File: src/rtl/u_pkg.sv
// Shared definitions for the unary/thermometer admission pipeline.
// The result struct itself lives in each module because its len field depends on W.
package u_pkg;

  // Width of the decoded run-length field for a W-bit input vector.
  function automatic int unsigned u_len_w(input int unsigned w);
    return $clog2(w);
  endfunction

  typedef enum logic [1:0] {
    U_CLS_INVALID = 2'd0,
    U_CLS_STD     = 2'd1,
    U_CLS_COMP    = 2'd2
  } u_cls_e;

endpackage

File: src/rtl/u_dec.sv
// Combinational unary decoder: classifies x as standard, complement or invalid
// and encodes the run length from a one-hot pivot.
module u_dec
  import u_pkg::*;
#(
  parameter int unsigned W                     = 16,
  parameter bit          P_ADMIT_COMPLIMENT_EN = 1'b1,
  localparam int unsigned LW                   = u_len_w(W)
) (
  input  logic [W-1:0]  x,
  output logic [LW+1:0] res
);

  typedef struct packed {
    logic          is_unary;
    logic          is_compliment;
    logic [LW-1:0] len;
  } u_res_t;

  function automatic logic [W-1:0] low_mask(input int unsigned k);
    logic [W-1:0] m;
    m = '0;
    for (int unsigned i = 0; i < W; i++) begin
      if (i < k) m[i] = 1'b1;
    end
    return m;
  endfunction

  logic [W-1:0] std_hit;
  logic [W-1:0] comp_hit;
  logic [W-1:0] hit;
  logic [W-1:0] m;
  u_cls_e       cls;
  u_res_t       r;

  // Pivot k: bits below k form the run, bits at/above k must all be the fill value.
  always_comb begin
    std_hit  = '0;
    comp_hit = '0;
    m        = '0;
    for (int unsigned k = 0; k < W; k++) begin
      m           = low_mask(k);
      std_hit[k]  = (&(x | ~m)) && !(|(x & ~m));
      comp_hit[k] = P_ADMIT_COMPLIMENT_EN && (&(~x | ~m)) && !(|(~x & ~m));
    end
  end

  assign hit = std_hit | comp_hit;

  always_comb begin
    r     = '0;
    cls   = U_CLS_INVALID;
    if (|std_hit)       cls = U_CLS_STD;
    else if (|comp_hit) cls = U_CLS_COMP;
    for (int unsigned k = 0; k < W; k++) begin
      if (hit[k]) r.len = r.len | LW'(k);
    end
    r.is_unary      = (cls != U_CLS_INVALID);
    r.is_compliment = (cls == U_CLS_COMP);
  end

  assign res = r;

endmodule

File: src/rtl/u_pipe.sv
// Two-stage valid/ready pipeline: S1 holds the raw vector, S2 the decoded result.
// A saturating counter tallies rejected results as they are consumed.
module u_pipe
  import u_pkg::*;
#(
  parameter int unsigned W                     = 16,
  parameter bit          P_ADMIT_COMPLIMENT_EN = 1'b1,
  parameter int unsigned CNT_W                 = 16,
  localparam int unsigned LW                   = u_len_w(W)
) (
  input  logic             clk,
  input  logic             arst_n,
  input  logic             i_in_vld,
  input  logic [W-1:0]     i_in_x,
  output logic             o_in_rdy,
  output logic             o_out_vld,
  input  logic             i_out_rdy,
  output logic             o_out_is_unary,
  output logic             o_out_is_compliment,
  output logic [LW-1:0]    o_out_len,
  input  logic             i_rej_cnt_clr,
  output logic [CNT_W-1:0] o_rej_cnt
);

  typedef struct packed {
    logic          is_unary;
    logic          is_compliment;
    logic [LW-1:0] len;
  } u_res_t;

  logic             s1_vld;
  logic [W-1:0]     s1_x;
  logic             s2_vld;
  u_res_t           s2_res;
  logic [LW+1:0]    dec_res;
  u_res_t           dec_r;
  logic             in_xfer;
  logic             out_xfer;
  logic             s2_load;
  logic [CNT_W-1:0] rej_cnt;

  assign o_in_rdy = !(s1_vld && s2_vld && !i_out_rdy);
  assign in_xfer  = i_in_vld && o_in_rdy;
  assign out_xfer = s2_vld && i_out_rdy;
  assign s2_load  = s1_vld && (!s2_vld || i_out_rdy);

  u_dec #(
    .W                     (W),
    .P_ADMIT_COMPLIMENT_EN (P_ADMIT_COMPLIMENT_EN)
  ) u_dec_i (
    .x   (s1_x),
    .res (dec_res)
  );

  assign dec_r = u_res_t'(dec_res);

  always_ff @(posedge clk or negedge arst_n) begin
    if (!arst_n) begin
      s1_vld <= 1'b0;
      s1_x   <= '0;
    end else if (in_xfer) begin
      s1_vld <= 1'b1;
      s1_x   <= i_in_x;
    end else if (s2_load) begin
      s1_vld <= 1'b0;
    end
  end

  always_ff @(posedge clk or negedge arst_n) begin
    if (!arst_n) begin
      s2_vld <= 1'b0;
      s2_res <= '0;
    end else if (s2_load) begin
      s2_vld <= 1'b1;
      s2_res <= dec_r;
    end else if (out_xfer) begin
      s2_vld <= 1'b0;
    end
  end

  // Clear takes priority; saturation holds the counter at all-ones.
  always_ff @(posedge clk or negedge arst_n) begin
    if (!arst_n) begin
      rej_cnt <= '0;
    end else if (i_rej_cnt_clr) begin
      rej_cnt <= '0;
    end else if (out_xfer && !s2_res.is_unary && (rej_cnt != '1)) begin
      rej_cnt <= rej_cnt + CNT_W'(1);
    end
  end

  assign o_out_vld           = s2_vld;
  assign o_out_is_unary      = s2_res.is_unary;
  assign o_out_is_compliment = s2_res.is_compliment;
  assign o_out_len           = s2_res.len;
  assign o_rej_cnt           = rej_cnt;

endmodule

File: config.mk
export PLATFORM = asap7
export DESIGN_NAME = u_pipe
export DESIGN_NICKNAME = d
export VERILOG_FILES = /design/src/rtl/u_pkg.sv /design/src/rtl/u_dec.sv /design/src/rtl/u_pipe.sv
export SDC_FILE = /design/constraint.sdc
export NUM_CORES = 1
export LEC_CHECK = 0
export BUFFER_PORTS_ARGS = -buffer_cell BUFx2_ASAP7_75t_R
export CORE_MARGIN = 3
export CORE_UTILIZATION = 35
export CORNER = BC
export DETAILED_ROUTE_END_ITERATION = 16
export GPL_TIMING_DRIVEN = 1
export PLACE_DENSITY = 0.56
export SYNTH_ARGS = -nofsm -noshare
export SYNTH_HDL_FRONTEND = slang
export SYNTH_SLANG_ARGS = --single-unit
File: constraint.sdc
# times in ps, capacitances in fF
create_clock -name clk -period 528 [get_ports clk]
set_input_delay 79.2 -clock clk [delete_from_list [all_inputs] [get_ports clk]]
set_output_delay 79.2 -clock clk [all_outputs]
set_load 10 [all_outputs]
-- Word-level counts from Yosys, hierarchy flattened
Index checks and enable logic that the tools add are counted.
- $add $sub $neg: 1
- multiply operators: 0
- div/mod/pow operators: 0
- $lt $le $gt $ge: 0
- equal/unequal tests: 2
- shift-type cells: 0
- multiplexer cells: 23
- bitwise gates (word level): 2
- reductions and logical operators: 138
- operator list (kind ; number):
    16-bit OR reduction ; 4
    1-bit logical AND ; 37
    1-bit logical NOT ; 36
    16-bit 2-to-1 mux ; 2
    4-bit 2-to-1 mux ; 8
    15-bit AND reduction ; 2
    15-bit OR reduction ; 2
    14-bit AND reduction ; 2
    14-bit OR reduction ; 2
    13-bit AND reduction ; 2
    13-bit OR reduction ; 2
    12-bit AND reduction ; 2
    12-bit OR reduction ; 2
    11-bit AND reduction ; 2
    11-bit OR reduction ; 2
    10-bit AND reduction ; 2
    10-bit OR reduction ; 2
    9-bit AND reduction ; 2
    9-bit OR reduction ; 2
    16-bit by 1-bit adder with 16-bit output (second input constant) ; 1
    16-bit != test (second input constant) ; 1
    16-bit inverter ; 1
    16-bit OR ; 1
    8-bit AND reduction ; 2
    19 further kinds ; 45
- register bits: 40
- bits in latches: 0
- RAM bits: 0
- memory bits (read-only): 0
- input bits: 21
- output and inout port bits: 24
- word-level logic and storage cells: 173
- memories: 0

-- Depth between registers and ports, before layout
Gate-level depths: netlist of the first run.
- depth in word-level cells: 20
- gate-level depth with buffers: 7
- mapped depth without buffers: 6

-- Cells and area by module
Synthesis of the first run repeated with hierarchy kept, for this count alone.
- cell total of the unflattened synthesis: 310
- area, all modules: 39.337 sq um
- modules (own cells, without submodules) (module ; times used ; cells an instance ; area each (sq um)):
    u_pipe ; 1 ; 204 ; 28.562
    u_dec ; 1 ; 106 ; 10.775

-- Worst setup path after synthesis of the first run
OpenSTA, ideal clock, no wires.
- path type: register to register
- from: reg rej_cnt[0] (netlist: o_rej_cnt[0])
- to: reg rej_cnt[3] (netlist: o_rej_cnt[3])
- library setup time: 14.6 ps
- arrival time: 214.0 ps
- data required time: 513.4 ps
- slack: 299.4 ps
- cell stages (with the launch flop): 8
- buffers on the path: 1
- clock period less this slack: 228.6 ps
- cells stage by stage: DFFASRHQNx1 -> OR4x1 -> OR5x1 -> BUFx6f -> NOR3x2 -> OR5x2 -> XNOR2x1 -> AND2x4
- longest elaborated chain between the ends: 3
- elaborated cells between the ends (all ways): 6
- classes of those cells: add/sub (1); eq/ne (1); mux (2); reduce/logical (2)
- RTL lines (what ; line ; text):
    from (decl) ; u_pipe.sv:40 ; logic [CNT_W-1:0] rej_cnt;
    from (signal assigned) ; u_pipe.sv:88 ; rej_cnt <= rej_cnt + CNT_W'(1);
    16-bit by 1-bit adder with 16-bit output / 16-bit != test (equally long branches) ; u_pipe.sv:88, u_pipe.sv:87 ;
    16-bit 2-to-1 mux / 1-bit logical AND (equally long branches) ; u_pipe.sv:87 ; end else if (out_xfer && !s2_res.is_unary && (rej_cnt != '1)) begin
    16-bit 2-to-1 mux / 2-bit nonzero test (equally long branches) ; -- ;
Parallel ways exist; a longest one is shown, timed or not. The select of a mux whose other input is x is not followed.
A chain may end at the register's enable or synchronous reset.

-- Final worst setup path of the first run
Ends and elaborated chain as after synthesis.

==> results.tsv, run 1 <==
stage	metric	value	unit
run_status	status	finished, final reports clean	
floorplan	die-area	269	um^2
timing	setup_viol	0	
global_route	grt_overflow	0	
timing	max_freq	4.05	GHz
yosys	synthCells	282	
drt	wl	831	um
critical_path	crit_family	simple AND/OR/NAND/NOR gates	
drt	ant_nets	0	
critical_path	reg2reg_slack	281	ps
floorplan	die_w	16.4	um
floorplan	die_y	16.4	um
finish	diodes	0	
yosys	yosys_warnings	1	
pwr	p_leak	21.4	nW
critical_path	start_kind	flop	
pwr	ir_drop	0.00183	V
min_path	min_to	o_out_len[3]	
cts	cts.sinks	40	
min_path	hp-start	o_out_len[3]	
pwr	seq_power_share	45.3	%
critical_path	worst_ep_required_time	559	ps
global_route	grt_pass1_wl	1310	um
drt	drc	0	
yosys	synth_ff_type	DFFASRHQNx1	
floorplan	start_util	36.6	%
min_path	worstHoldPathCells	1	
cts	htreeDepth	2	
critical_path	r2r_cells	6	
critical_path	slowest_stage	DFFASRHQNx1	
timing	hold_slack	38.5	ps
cts	cts_resized	0	
drt	wire_per_inst	1.93	um
yosys	syn_avg_cell_area	0.134	um^2
global_route	grt_pass1_vias	2515	
cts	clk_latency	42	ps
run	cap_violations	0	
timing	finalCritPeriodShare	46.7	%
cts	clk_path_buf_depth	2	
place	gp_congestion	0.599	
pwr	pwr-share-comb	28.3	%
critical_path	cp_max_fo	8	
cts	cts.reportedPaths.clkPinSlew	29	ps
floorplan	row_count	37	
timing	fin_tns_setup	0	ps
timing	rsz0062_at_grt	false	
place	hpwlAfterDp	648	um
cts	ctsHoldBuffers	0	
pwr	p_sw_share	42.1	%
pwr	p_sw	0.104	mW
floorplan	io_pins	45	
cts	clock-root-buffer	BUFx2	
drt	vias	2791	
global_route	track_usage	3.76	%
yosys	yosysUniqueCellTypes	39	
min_path	hp-class	reg -> reg	
timing	slew_violations	0	
yosys	synth_seq_cells	40	
timing	tightestPinTransition	146	ps
floorplan	coreArea	104	um^2
finish	final_nets	377	
pwr	p_total	0.248	mW
yosys	yosysSeqAreaShare	40.0	%
pwr	pwr-share-clk	26.4	%
critical_path	r2r_start	o_rej_cnt[0]	
critical_path	r2r_end	o_rej_cnt[3]	
critical_path	crit_type	reg -> reg	
cts	cts_buffers	5	
place	io_buffers	44	
timing	hold_viol	0	
cts	tritoncts	built	
critical_path	cp_cell_sequence	OR4x1, OR5x1, NOR3x2, OR5x2, XNOR2x1, AND2x4	
drt	viasPerCell	6.48	
finish	fillers	570	
drt	drtPass1Iterations	4	
cts	post-cts-setup-buffers	0	
critical_path	cp.depth	6	
finish	syn_to_final_growth	17.0	%
drt	drt_iter0_markers	111	
critical_path	worstSetupEndpointType	flop	
timing	finClkSkew	5.35	ps
critical_path	critical_path_buf_inv_count	0	
pwr	power_density	5590	nW/um^2
global_route	grt_max_degree	41	
timing	slew_headroom	54.5	%
finish	drive_gt1_share	27.7	%
critical_path	crit_arrival	277	ps
yosys	synthArstFlopShare	100	%
yosys	synth_area	37.9	um^2
critical_path	cpPeakStageDelay	62	ps
pwr	p_int	0.143	mW
timing	final.min_clock_period	247	ps
## sequential cells by signal, summed over array words and instances (netlist names)
register,cells
o_rej_cnt,16
s1_x,16
o_out_len,4
o_out_is_compliment,1
o_out_is_unary,1
o_out_vld,1
s1_vld,1
## logic make-up (layout without fill, tap and decap cells)
kind of cell    after synthesis  count (layout)  share of synthesized area (%)
buf+inv                      58              94                           8.46
simple gates                125             125                           33.6
xor+xnor                      8               8                           3.46
other cells                   1              40                          0.115
flops                        40              40                           40.0
compound gates               50              50                           14.4
## through the flow
stage / instances / utilization, % / instance area, um^2 / worst slack (ps)
after floorplan: 321 / - / 39.6 / 299
after global placement: 423 / 42.1 / 43.6 / 281
after detailed placement: 423 / 42.1 / 43.6 / 280
after CTS: 431 / 42.8 / 44.3 / 281
after global routing: 431 / 42.8 / 44.3 / 276
final: 431 / 42.8 / 44.3 / 281
## power by group through the flow
| stage | sequential (mW) | clock (mW) | combinational [mW] |
|---|---|---|---|
| 6_report | 0.112 | 0.0653 | 0.0700 |
| 4_1_cts | 0.112 | 0.0673 | 0.0703 |
| 3_3_place_gp | 0.115 | 0 | 0.0699 |
| 5_1_grt | 0.114 | 0.0706 | 0.0735 |
| 2_1_floorplan | 0.105 | 0 | 0.0693 |
| 3_5_place_dp | 0.115 | 0 | 0.0701 |
## worst reg2reg max path, delay by kind of cell, from the launching register on
kind | cells | stage delay, ps
and+or+nand+nor | 5 | 158
DFF | 1 | 62
xor gates and xnor gates | 1 | 17
## synth_stat cells, types with 3 or more instances
cell / instances / share of area (%)
NOR2x1: 30 / 6.9
OR5x1: 8 / 2.5
OR3x1: 16 / 3.7
AO21x1: 22 / 5.1
OAI21x1: 4 / 1.2
AOI22x1: 4 / 1.5
AND3x1: 14 / 3.2
INVx1: 41 / 4.7
DFFASRHQNx1: 40 / 40
OA22x2: 3 / 1.2
OA211x2: 3 / 0.92
AO32x1: 3 / 0.92
OR4x1: 8 / 2.2
XNOR2x2: 6 / 2.5
AND4x1: 4 / 1.1
OR2x2: 5 / 1.2
AND2x2: 10 / 2.3
OR3x2: 3 / 0.81
BUFx2: 13 / 2.5
AND2x4: 5 / 1.9
NAND2x1: 6 / 1.4
OA21x2: 5 / 1.3
AND5x1: 7 / 2.2
## worst max-delay path by stage
stage / slack (ps) / to / from
final: 281 / o_rej_cnt[3] / o_rej_cnt[0]
after global routing: 276 / o_rej_cnt[3] / o_rej_cnt[0]
after CTS: 281 / o_rej_cnt[3] / o_rej_cnt[0]
after detailed placement: 280 / o_rej_cnt[10] / i_out_rdy
after global placement: 281 / o_rej_cnt[10] / i_out_rdy
after floorplan: 299 / o_rej_cnt[3] / o_rej_cnt[0]
## per-layer routing
layer	track usage [%]	wire, um
M7	0	0
M6	0	0
M5	1.61	43
M4	1.95	95
M3	6.42	351
M2	8.57	340
## cell type report
cell class / count / area [um^2] / area share (%)
inverters: 42 / 1.85 / 4.18
multi-input cells: 183 / 19.5 / 43.9
tie cells: 40 / 1.75 / 3.95
well taps: 74 / 2.16 / 4.87
clock buffers: 6 / 0.539 / 1.22
flip-flops and latches: 40 / 15.2 / 34.2
repair buffers: 44 / 3.21 / 7.24
clock inverters: 2 / 0.175 / 0.395
## cell usage in the layout (no fill, tap or decap)
| master | n |
|---|---|
| AO21x1 | 22 |
| NOR3x2 | 1 |
| OR5x2 | 2 |
| AOI22x1 | 4 |
| NOR2x2 | 2 |
| NOR2x1 | 30 |
| INVx1 | 41 |
| XNOR2x1 | 2 |
| NOR3x1 | 2 |
| AOI21x1 | 2 |
| INVx5 | 1 |
| AND2x2 | 10 |
| AND5x2 | 1 |
| XNOR2x2 | 6 |
| OAI22x1 | 1 |
| OR4x1 | 8 |
| OA21x2 | 5 |
| OR3x1 | 16 |
| AND5x1 | 7 |
| INVx3 | 1 |
| OA211x2 | 3 |
| AO221x1 | 1 |
| AOI211x1 | 1 |
| OAI21x1 | 4 |
| OR2x2 | 5 |
| OR3x2 | 3 |
| BUFx8 | 1 |
| AO32x1 | 3 |
| AND2x4 | 5 |
| OR5x1 | 8 |
| OA22x2 | 3 |
| DFFASRHQNx1 | 40 |
| NAND3x1 | 1 |
| AND3x1 | 14 |
| NAND2x1 | 6 |
| BUFx2 | 49 |
| INVx2 | 1 |
| AND4x1 | 4 |
| AO22x1 | 1 |
| TIEHIx1 | 40 |
Power figures use the tool's default switching activity.
==> run 2: changes to the inputs <==
--- a/config.mk
+++ b/config.mk
@@ -5,13 +5,14 @@
 export SDC_FILE = /design/constraint.sdc
 export NUM_CORES = 1
 export LEC_CHECK = 0
+export ABC_AREA = 1
 export BUFFER_PORTS_ARGS = -buffer_cell BUFx2_ASAP7_75t_R
 export CORE_MARGIN = 3
 export CORE_UTILIZATION = 35
 export CORNER = BC
 export DETAILED_ROUTE_END_ITERATION = 16
 export GPL_TIMING_DRIVEN = 1
-export PLACE_DENSITY = 0.56
+export PLACE_DENSITY = 0.57
 export SYNTH_ARGS = -nofsm -noshare
 export SYNTH_HDL_FRONTEND = slang
 export SYNTH_SLANG_ARGS = --single-unit
==> constraint.sdc (replaced) <==
# times in ps, capacitances in fF
create_clock -name clk -period 207 [get_ports clk]
set_input_delay 31.05 -clock clk [delete_from_list [all_inputs] [get_ports clk]]
set_output_delay 31.05 -clock clk [all_outputs]
set_load 10 [all_outputs]
==> run 2 against run 1 <==
  * Sequential share of layout area is 11 points lower
  * Sequential power grew to 2.7 times the previous value
  * Worst setup slack worse by 280 ps
  * Synthesized area is 35% higher
  * Clock power grew to 3.2 times the previous value
  * Clock skew is 1.8 ps lower
  * Critical path depth is 3 higher
  * Count of clock-buffer cells in the layout stayed put
  * Critical endpoint unchanged
  * Highest routed layer unchanged
==> results.tsv, run 2 <==
stage	metric	value	unit	change
finish	mostFrequentLayoutCells	70 x NOR2x1, 69 x BUFx3, 62 x BUFx2		was 49 x BUFx2, 41 x INVx1, 40 x DFFASRHQNx1, 40 x TIEHIx1, 30 x NOR2x1
yosys	synth_ff_type	DFFASRHQNx1		unchanged
timing	tightestPinTransition	145	ps	was 146 ps
critical_path	worstSetupEndpointType	flop		unchanged
yosys	synth_area	51.1	um^2	was 37.9 um^2
cts	tritoncts	built		unchanged
yosys	yosysSeqAreaShare	29.7	%	was 40.0%
cts	cts.reportedPaths.clkPinSlew	21	ps	was 29 ps
global_route	gr-max-usage-layer	M2		unchanged
critical_path	r2r_end	o_rej_cnt[3]		unchanged
timing	finalCritPeriodShare	98.5	%	was 46.7%
cts	clock-root-buffer	BUFx4		was BUFx2
drt	drt_iter0_markers	68		was 111
run_status	status	finished, final reports clean		unchanged
drt	vias	3758		was 2791
finish	final_nets	591		was 377
timing	slew_violations	0		unchanged
timing	setup_viol	0		unchanged
place	numPlacedInstances	605		was 423
floorplan	die-area	327	um^2	was 269 um^2
global_route	grt_use_m3	7.35	%	was 6.42%
timing	final.setup.worst_slack	3.20	ps	was 281 ps
yosys	synthTopCellsByArea	DFFASRHQNx1 30%, NOR2x1 12%, NAND2x1 9.1%		was DFFASRHQNx1 40%, NOR2x1 6.9%, AO21x1 5.1%
floorplan	io_pins	45		unchanged
place	gp_congestion	0.571		was 0.599
yosys	synthCells	409		was 282
pwr	power_density	14400	nW/um^2	was 5590 nW/um^2
global_route	grt_pass1_wl	1690	um	was 1310 um
yosys	ys_top_cells_by_count	72 x NOR2x1, 57 x INVx1, 53 x NAND2x1, 40 x DFFASRHQNx1, 22 x NOR3x1		was 41 x INVx1, 40 x DFFASRHQNx1, 30 x NOR2x1, 22 x AO21x1, 16 x OR3x1
finish	drive_gt1_share	34.2	%	was 27.7%
finish	final_cells	657		was 431
critical_path	r2r_start	o_rej_cnt[0]		unchanged
place	place_area	61.0	um^2	was 43.6 um^2
drt	wl	1080	um	was 831 um
place	io_buffers	44		unchanged
place	hpwlAfterDp	886	um	was 648 um
global_route	grt_pass1_vias	3438		was 2515
cts	cts.sinks	40		unchanged
critical_path	cp_max_fo	6		was 8
global_route	use_m2	9.34	%	was 8.57%
pwr	p_leak	35.5	nW	was 21.4 nW
yosys	yosys_warnings	1		unchanged
global_route	grt_max_degree	41		unchanged
drt	wire_per_inst	1.65	um	was 1.93 um
floorplan	row_count	43		was 37
timing	max_freq	4.91	GHz	was 4.05 GHz
cts	clk_path_buf_depth	2		unchanged
timing	finClkSkew	3.53	ps	was 5.35 ps
critical_path	worst_ep_required_time	238	ps	was 559 ps
critical_path	crit_arrival	235	ps	was 277 ps
finish	stdcell_area	65.9	um^2	was 44.3 um^2
cts	clk_latency	44	ps	was 42 ps
finish	syn_to_final_growth	28.9	%	was 17.0%
drt	viasPerCell	5.72		was 6.48
finish	diodes	0		unchanged
yosys	synth_seq_cells	40		unchanged
timing	slew_headroom	54.7	%	was 54.5%
pwr	ir_drop	0.00394	V	was 0.00183 V
global_route	track_usage	3.98	%	was 3.76%
min_path	hp-class	in -> async		was reg -> reg
floorplan	die_w	18.1	um	was 16.4 um
drt	drtPass1Iterations	4		unchanged
critical_path	r2r_cells	9		was 6
timing	final.min_clock_period	204	ps	was 247 ps
critical_path	start_kind	flop		unchanged
global_route	grt_overflow	0		unchanged
place	dpl_worst_slack	-1.40	ps	was 280 ps
yosys	yosysUniqueCellTypes	30		was 39
cts	cts_buffers	5		unchanged
yosys	yosysMostFrequentCell	NOR2x1		was INVx1
critical_path	reg2reg_slack	3	ps	was 281 ps
floorplan	coreArea	140	um^2	was 104 um^2
cts	htreeDepth	2		unchanged
timing	rsz0062_at_grt	true		was false
timing	hold_viol	0		unchanged
run	cap_violations	0		unchanged
critical_path	crit_type	reg -> reg		unchanged
drt	drc	0		unchanged
yosys	synthArstFlopShare	100	%	unchanged
floorplan	die_y	18.1	um	was 16.4 um
yosys	synth_top_area_cell	DFFASRHQNx1		unchanged
floorplan	start_util	36.6	%	about the same
timing	fin_tns_setup	0	ps	unchanged
yosys	synth_top_area_share	29.7	%	was 40.0%
global_route	grt_use_m4	1.63	%	was 1.95%
finish	final_common_cell	NOR2x1		was BUFx2
drt	ant_nets	0		unchanged
pwr	p_total	0.951	mW	was 0.248 mW
yosys	syn_avg_cell_area	0.125	um^2	was 0.134 um^2
-- run 2: changes by cell type after synthesis, sizes merged, moves of 9 or more --
cell / change
OR5: -10
INV: +20
NAND2: +50
OR3: -16
NAND3: +14
OAI21: +11
XOR2: +9
NOR3: +22
NOR2: +50
AOI21: +19
-- run 2: layout make-up --
| type | instances | area, um^2 |
|---|---|---|
| Tap cell | 86 | 2.51 |
| Inverter | 62 | 2.83 |
| Sequential cell | 40 | 15.2 |
| Clock buffer | 6 | 0.744 |
| Tie cell | 40 | 1.75 |
| Multi-Input combinational cell | 287 | 31.8 |
| Timing Repair Buffer | 134 | 11.0 |
| Clock inverter | 2 | 0.160 |
| Fill cell | 751 | 73.9 |
-- run 2: per-layer routing --
metal  vias up  wire length, um
M1        1562                -
M2        2050              473
M3         116              489
M4          30               87
M5           0               32
M6           0                0
M7           -                0
-- run 2: cells by family (layout without fill, tap and decap cells) --
family / after synthesis / in the layout / synth area share [%]
and+or+nand+nor: 217 / 217 / 45.7
buffers and inverters: 81 / 204 / 8.75
DFF: 40 / 40 / 29.7
AOI/OAI and AO/OA: 61 / 61 / 13.0
xor gates and xnor gates: 9 / 9 / 2.82
other: 1 / 40 / 0.0855
-- run 2: metrics by stage --
stage | hold WS [ps] | util [%]
detailed placement | 38.8 | 43.6
CTS | 3.59 | 45.8
global route | 3.46 | 47.1
global placement | 38.6 | 43.6
floorplan | 14.1 | -
finish | 4.11 | 47.1
-- run 2: timing repair --
action | 4_1_cts | 5_1_grt
setup buffers | 7 | 18
hold endpoints to repair | 18 | 0
pin swaps | 1 | 20
hold buffers | 18 | 0
gates resized for setup | 2 | 7
cloned | 0 | 1
setup endpoints to repair | 11 | 18
-- run 2: worst max path at each step --
stage                 startpoint             end  slack [ps]  cells past startpoint
floorplan           o_rej_cnt[4]    o_rej_cnt[3]         -25                      9
global placement        s1_x[15]  o_out_is_unary          -1                     10
detailed placement      s1_x[15]  o_out_is_unary          -1                     10
CTS                      s1_x[3]  o_out_is_unary           1                      9
global route        o_rej_cnt[0]    o_rej_cnt[7]          -5                      9
finish              o_rej_cnt[0]    o_rej_cnt[3]           3                      9
-- run 2: where the power goes --
part / internal, mW / switching [mW] / total (mW)
clock: 0.0962 / 0.110 / 0.206
combinational: 0.175 / 0.273 / 0.448
sequential: 0.260 / 0.0368 / 0.297
-- run 2: critical path, stage by stage (launching register included) --
cell         delay [ps]
DFFASRHQNx1          50
NOR2x2               14
NAND2x2              14
NOR3x2               13
NAND3x2              21
NOR3x1               15
AOI21x1              18
BUFx6f               20
NOR3x1               14
NOR2x2                8
==> run 3: changes to the inputs <==
--- a/config.mk
+++ b/config.mk
@@ -7,6 +7,7 @@
 export LEC_CHECK = 0
 export ABC_AREA = 1
 export BUFFER_PORTS_ARGS = -buffer_cell BUFx2_ASAP7_75t_R
+export CORE_ASPECT_RATIO = 0.8
 export CORE_MARGIN = 3
 export CORE_UTILIZATION = 35
 export CORNER = BC
==> run 3 against run 2 <==
  * Clock power fell by 2%
  * Sequential power barely moved
  * First-iteration DRC count fell by 54%
  * Design area rose by 0.33%
  * Clock skew fell by 0.15 ps
  * Hold slack improved by 3.4 ps
  * Critical path depth did not move
  * Wire length rose by 2.2%
  * Core utilization fell by 0.44 points
  * Sequential cell count did not move
  * Global-route usage rose by 0.11 points
  * Largest power group unchanged
==> results.tsv, run 3 (synthesized netlist as in run 2, its figures left out) <==
stage	metric	value	unit	change
floorplan	start_util	36.1	%	was 36.6%
floorplan	die-area	328	um^2	was 327 um^2
timing	final.setup.worst_slack	1.25	ps	was 3.20 ps
timing	slew_headroom	70.3	%	was 54.7%
finish	stdcell_area	66.1	um^2	was 65.9 um^2
floorplan	coreArea	142	um^2	was 140 um^2
drt	drt-m2-wl	510	um	was 473 um
finish	mostFrequentLayoutCells	69 x NOR2x1, 64 x BUFx2, 61 x BUFx3		was 70 x NOR2x1, 69 x BUFx3, 62 x BUFx2
floorplan	die_y	16.8	um	was 18.1 um
critical_path	cp_max_fo	5		was 6
critical_path	worst_ep_required_time	237	ps	was 238 ps
drt	drt_iter0_markers	31		was 68
floorplan	row_count	39		was 43
place	dpl_worst_slack	1.14	ps	was -1.40 ps
timing	fin_tns_setup	0	ps	unchanged
critical_path	start_kind	flop		unchanged
min_path	worstHoldPathCells	3		
finish	final_nets	588		was 591
timing	tightestPinTransition	95.2	ps	was 145 ps
cts	clk_latency	44	ps	about the same
timing	max_freq	4.86	GHz	was 4.91 GHz
critical_path	r2r_cells	9		unchanged
critical_path	worstSetupEndpointType	flop		unchanged
place	numPlacedInstances	601		was 605
cts	cts_buffers	5		unchanged
min_path	hp-class	in -> reg		was in -> async
drt	ant_nets	0		unchanged
drt	drc	0		unchanged
drt	vias	3854		was 3758
timing	rsz0062_at_grt	true		unchanged
timing	final.min_clock_period	206	ps	was 204 ps
global_route	grt_pass1_wl	1740	um	was 1690 um
global_route	grt_max_degree	27		was 41
finish	final_common_cell	NOR2x1		unchanged
timing	setup_viol	0		unchanged
place	place_area	61.3	um^2	was 61.0 um^2
cts	cts.reportedPaths.clkPinSlew	19	ps	was 21 ps
run_status	status	finished, final reports clean		unchanged
global_route	grt_pass1_vias	3472		was 3438
finish	syn_to_final_growth	29.3	%	was 28.9%
place	hpwlAfterDp	908	um	was 886 um
floorplan	io_pins	45		unchanged
timing	hold_viol	0		unchanged
run	cap_violations	0		unchanged
drt	dr_wl_m3	455	um	was 489 um
drt	wire_per_inst	1.71	um	was 1.65 um
place	gp_congestion	0.556		was 0.571
finish	final_cells	646		was 657
critical_path	crit_type	reg -> reg		unchanged
place	io_buffers	44		unchanged
finish	diodes	0		unchanged
global_route	grt_overflow	0		unchanged
cts	clock-root-buffer	BUFx4		unchanged
global_route	track_usage	4.09	%	was 3.98%
pwr	power_density	14300	nW/um^2	was 14400 nW/um^2
drt	drtPass1Iterations	3		was 4
drt	wl	1110	um	was 1080 um
drt	wl_m4	107	um	was 87 um
finish	drive_gt1_share	34.9	%	was 34.2%
cts	clk_path_buf_depth	2		unchanged
floorplan	die_w	19.5	um	was 18.1 um
cts	cts.sinks	40		unchanged
timing	slew_violations	0		unchanged
timing	finClkSkew	3.38	ps	was 3.53 ps
finish	fillers	773		was 751
cts	tritoncts	built		unchanged
pwr	p_leak	36.2	nW	was 35.5 nW
pwr	ir_drop	0.00454	V	was 0.00394 V
timing	hold_slack	7.52	ps	was 4.11 ps
drt	viasPerCell	5.97		was 5.72
cts	htreeDepth	2		unchanged
timing	finalCritPeriodShare	99.4	%	was 98.5%
critical_path	crit_arrival	236	ps	was 235 ps
-- run 3: cell count changes in the layout (fill, tap and decap cells not counted) --
cell	before	now
NAND2x2	4	6
BUFx6f	3	7
NAND2x1	52	50
BUFx2	62	64
INVx2	6	7
NAND3x2	1	3
AND2x2	14	13
INVx4	1	0
BUFx3	69	61
NOR2x2	12	13
AND2x4	0	1
INVx1	55	54
NAND3x1	14	12
NOR2x1	70	69
-- run 3: final timing paths --
| check | startpoint | endpoint | slack (ps) |
|---|---|---|---|
| worst max-delay path | o_rej_cnt[1] | o_rej_cnt[3] | 1 |
| worst min-delay path | i_out_rdy | o_out_vld | 8 |
| worst max register to register | o_rej_cnt[1] | o_rej_cnt[3] | 1 |
| worst min register to register | o_rej_cnt[13] | o_rej_cnt[13] | 39 |
| max in group asynchronous | arst_n | s1_x[13] | 136 |
| min in group asynchronous | arst_n | o_rej_cnt[12] | 10 |
-- run 3: final cells by class --
cell class / instances / area [um^2] / area share [%]
multi-input combinational: 287 / 32.3 / 48.8
sequential: 40 / 15.2 / 22.9
timing repair buffer: 131 / 10.9 / 16.6
inverter: 62 / 2.84 / 4.30
tap: 78 / 2.27 / 3.44
tie: 40 / 1.75 / 2.65
clock buffer: 7 / 0.816 / 1.23
clock inverter: 1 / 0.0729 / 0.110
-- run 3: power by group --
group	internal, mW	switching (mW)	total (mW)
combinational	0.172	0.277	0.449
sequential	0.260	0.0354	0.296
clock	0.0991	0.101	0.201
-- run 3: repair_timing --
action | in CTS | in global routing
setup buffers | 1 | 15
endpoints found under the setup margin | 3 | 18
hold buffers | 19 | 0
cloned | 0 | 2
pin swaps | 0 | 19
resized for setup | 2 | 15
endpoints found under the hold margin | 21 | 0
-- run 3: worst max-delay path, stage by stage, from the launching register on --
cell and delay [ps]:
DFFASRHQNx1 52, NOR2x2 13, NAND2x2 15, NOR3x2 14, NAND3x2 18, NOR3x1 15, AOI21x1 18, BUFx6f 19
NOR3x1 14, NOR2x2 9
-- run 3: per-stage QoR --
step | util, % | power, mW
2_1_floorplan | - | 0.619
3_3_place_gp | 43.3 | 0.716
3_5_place_dp | 43.3 | 0.717
4_1_cts | 45.1 | 0.929
5_1_grt | 46.7 | 0.985
6_report | 46.7 | 0.945
-- run 3: routing by layer --
metal  part of all wire, %  global-route usage [%]
M7                       0                       0
M5                     3.1                    1.25
M4                     9.7                    1.54
M2                      46                    10.6
M3                      41                    6.69
M6                       0                       0
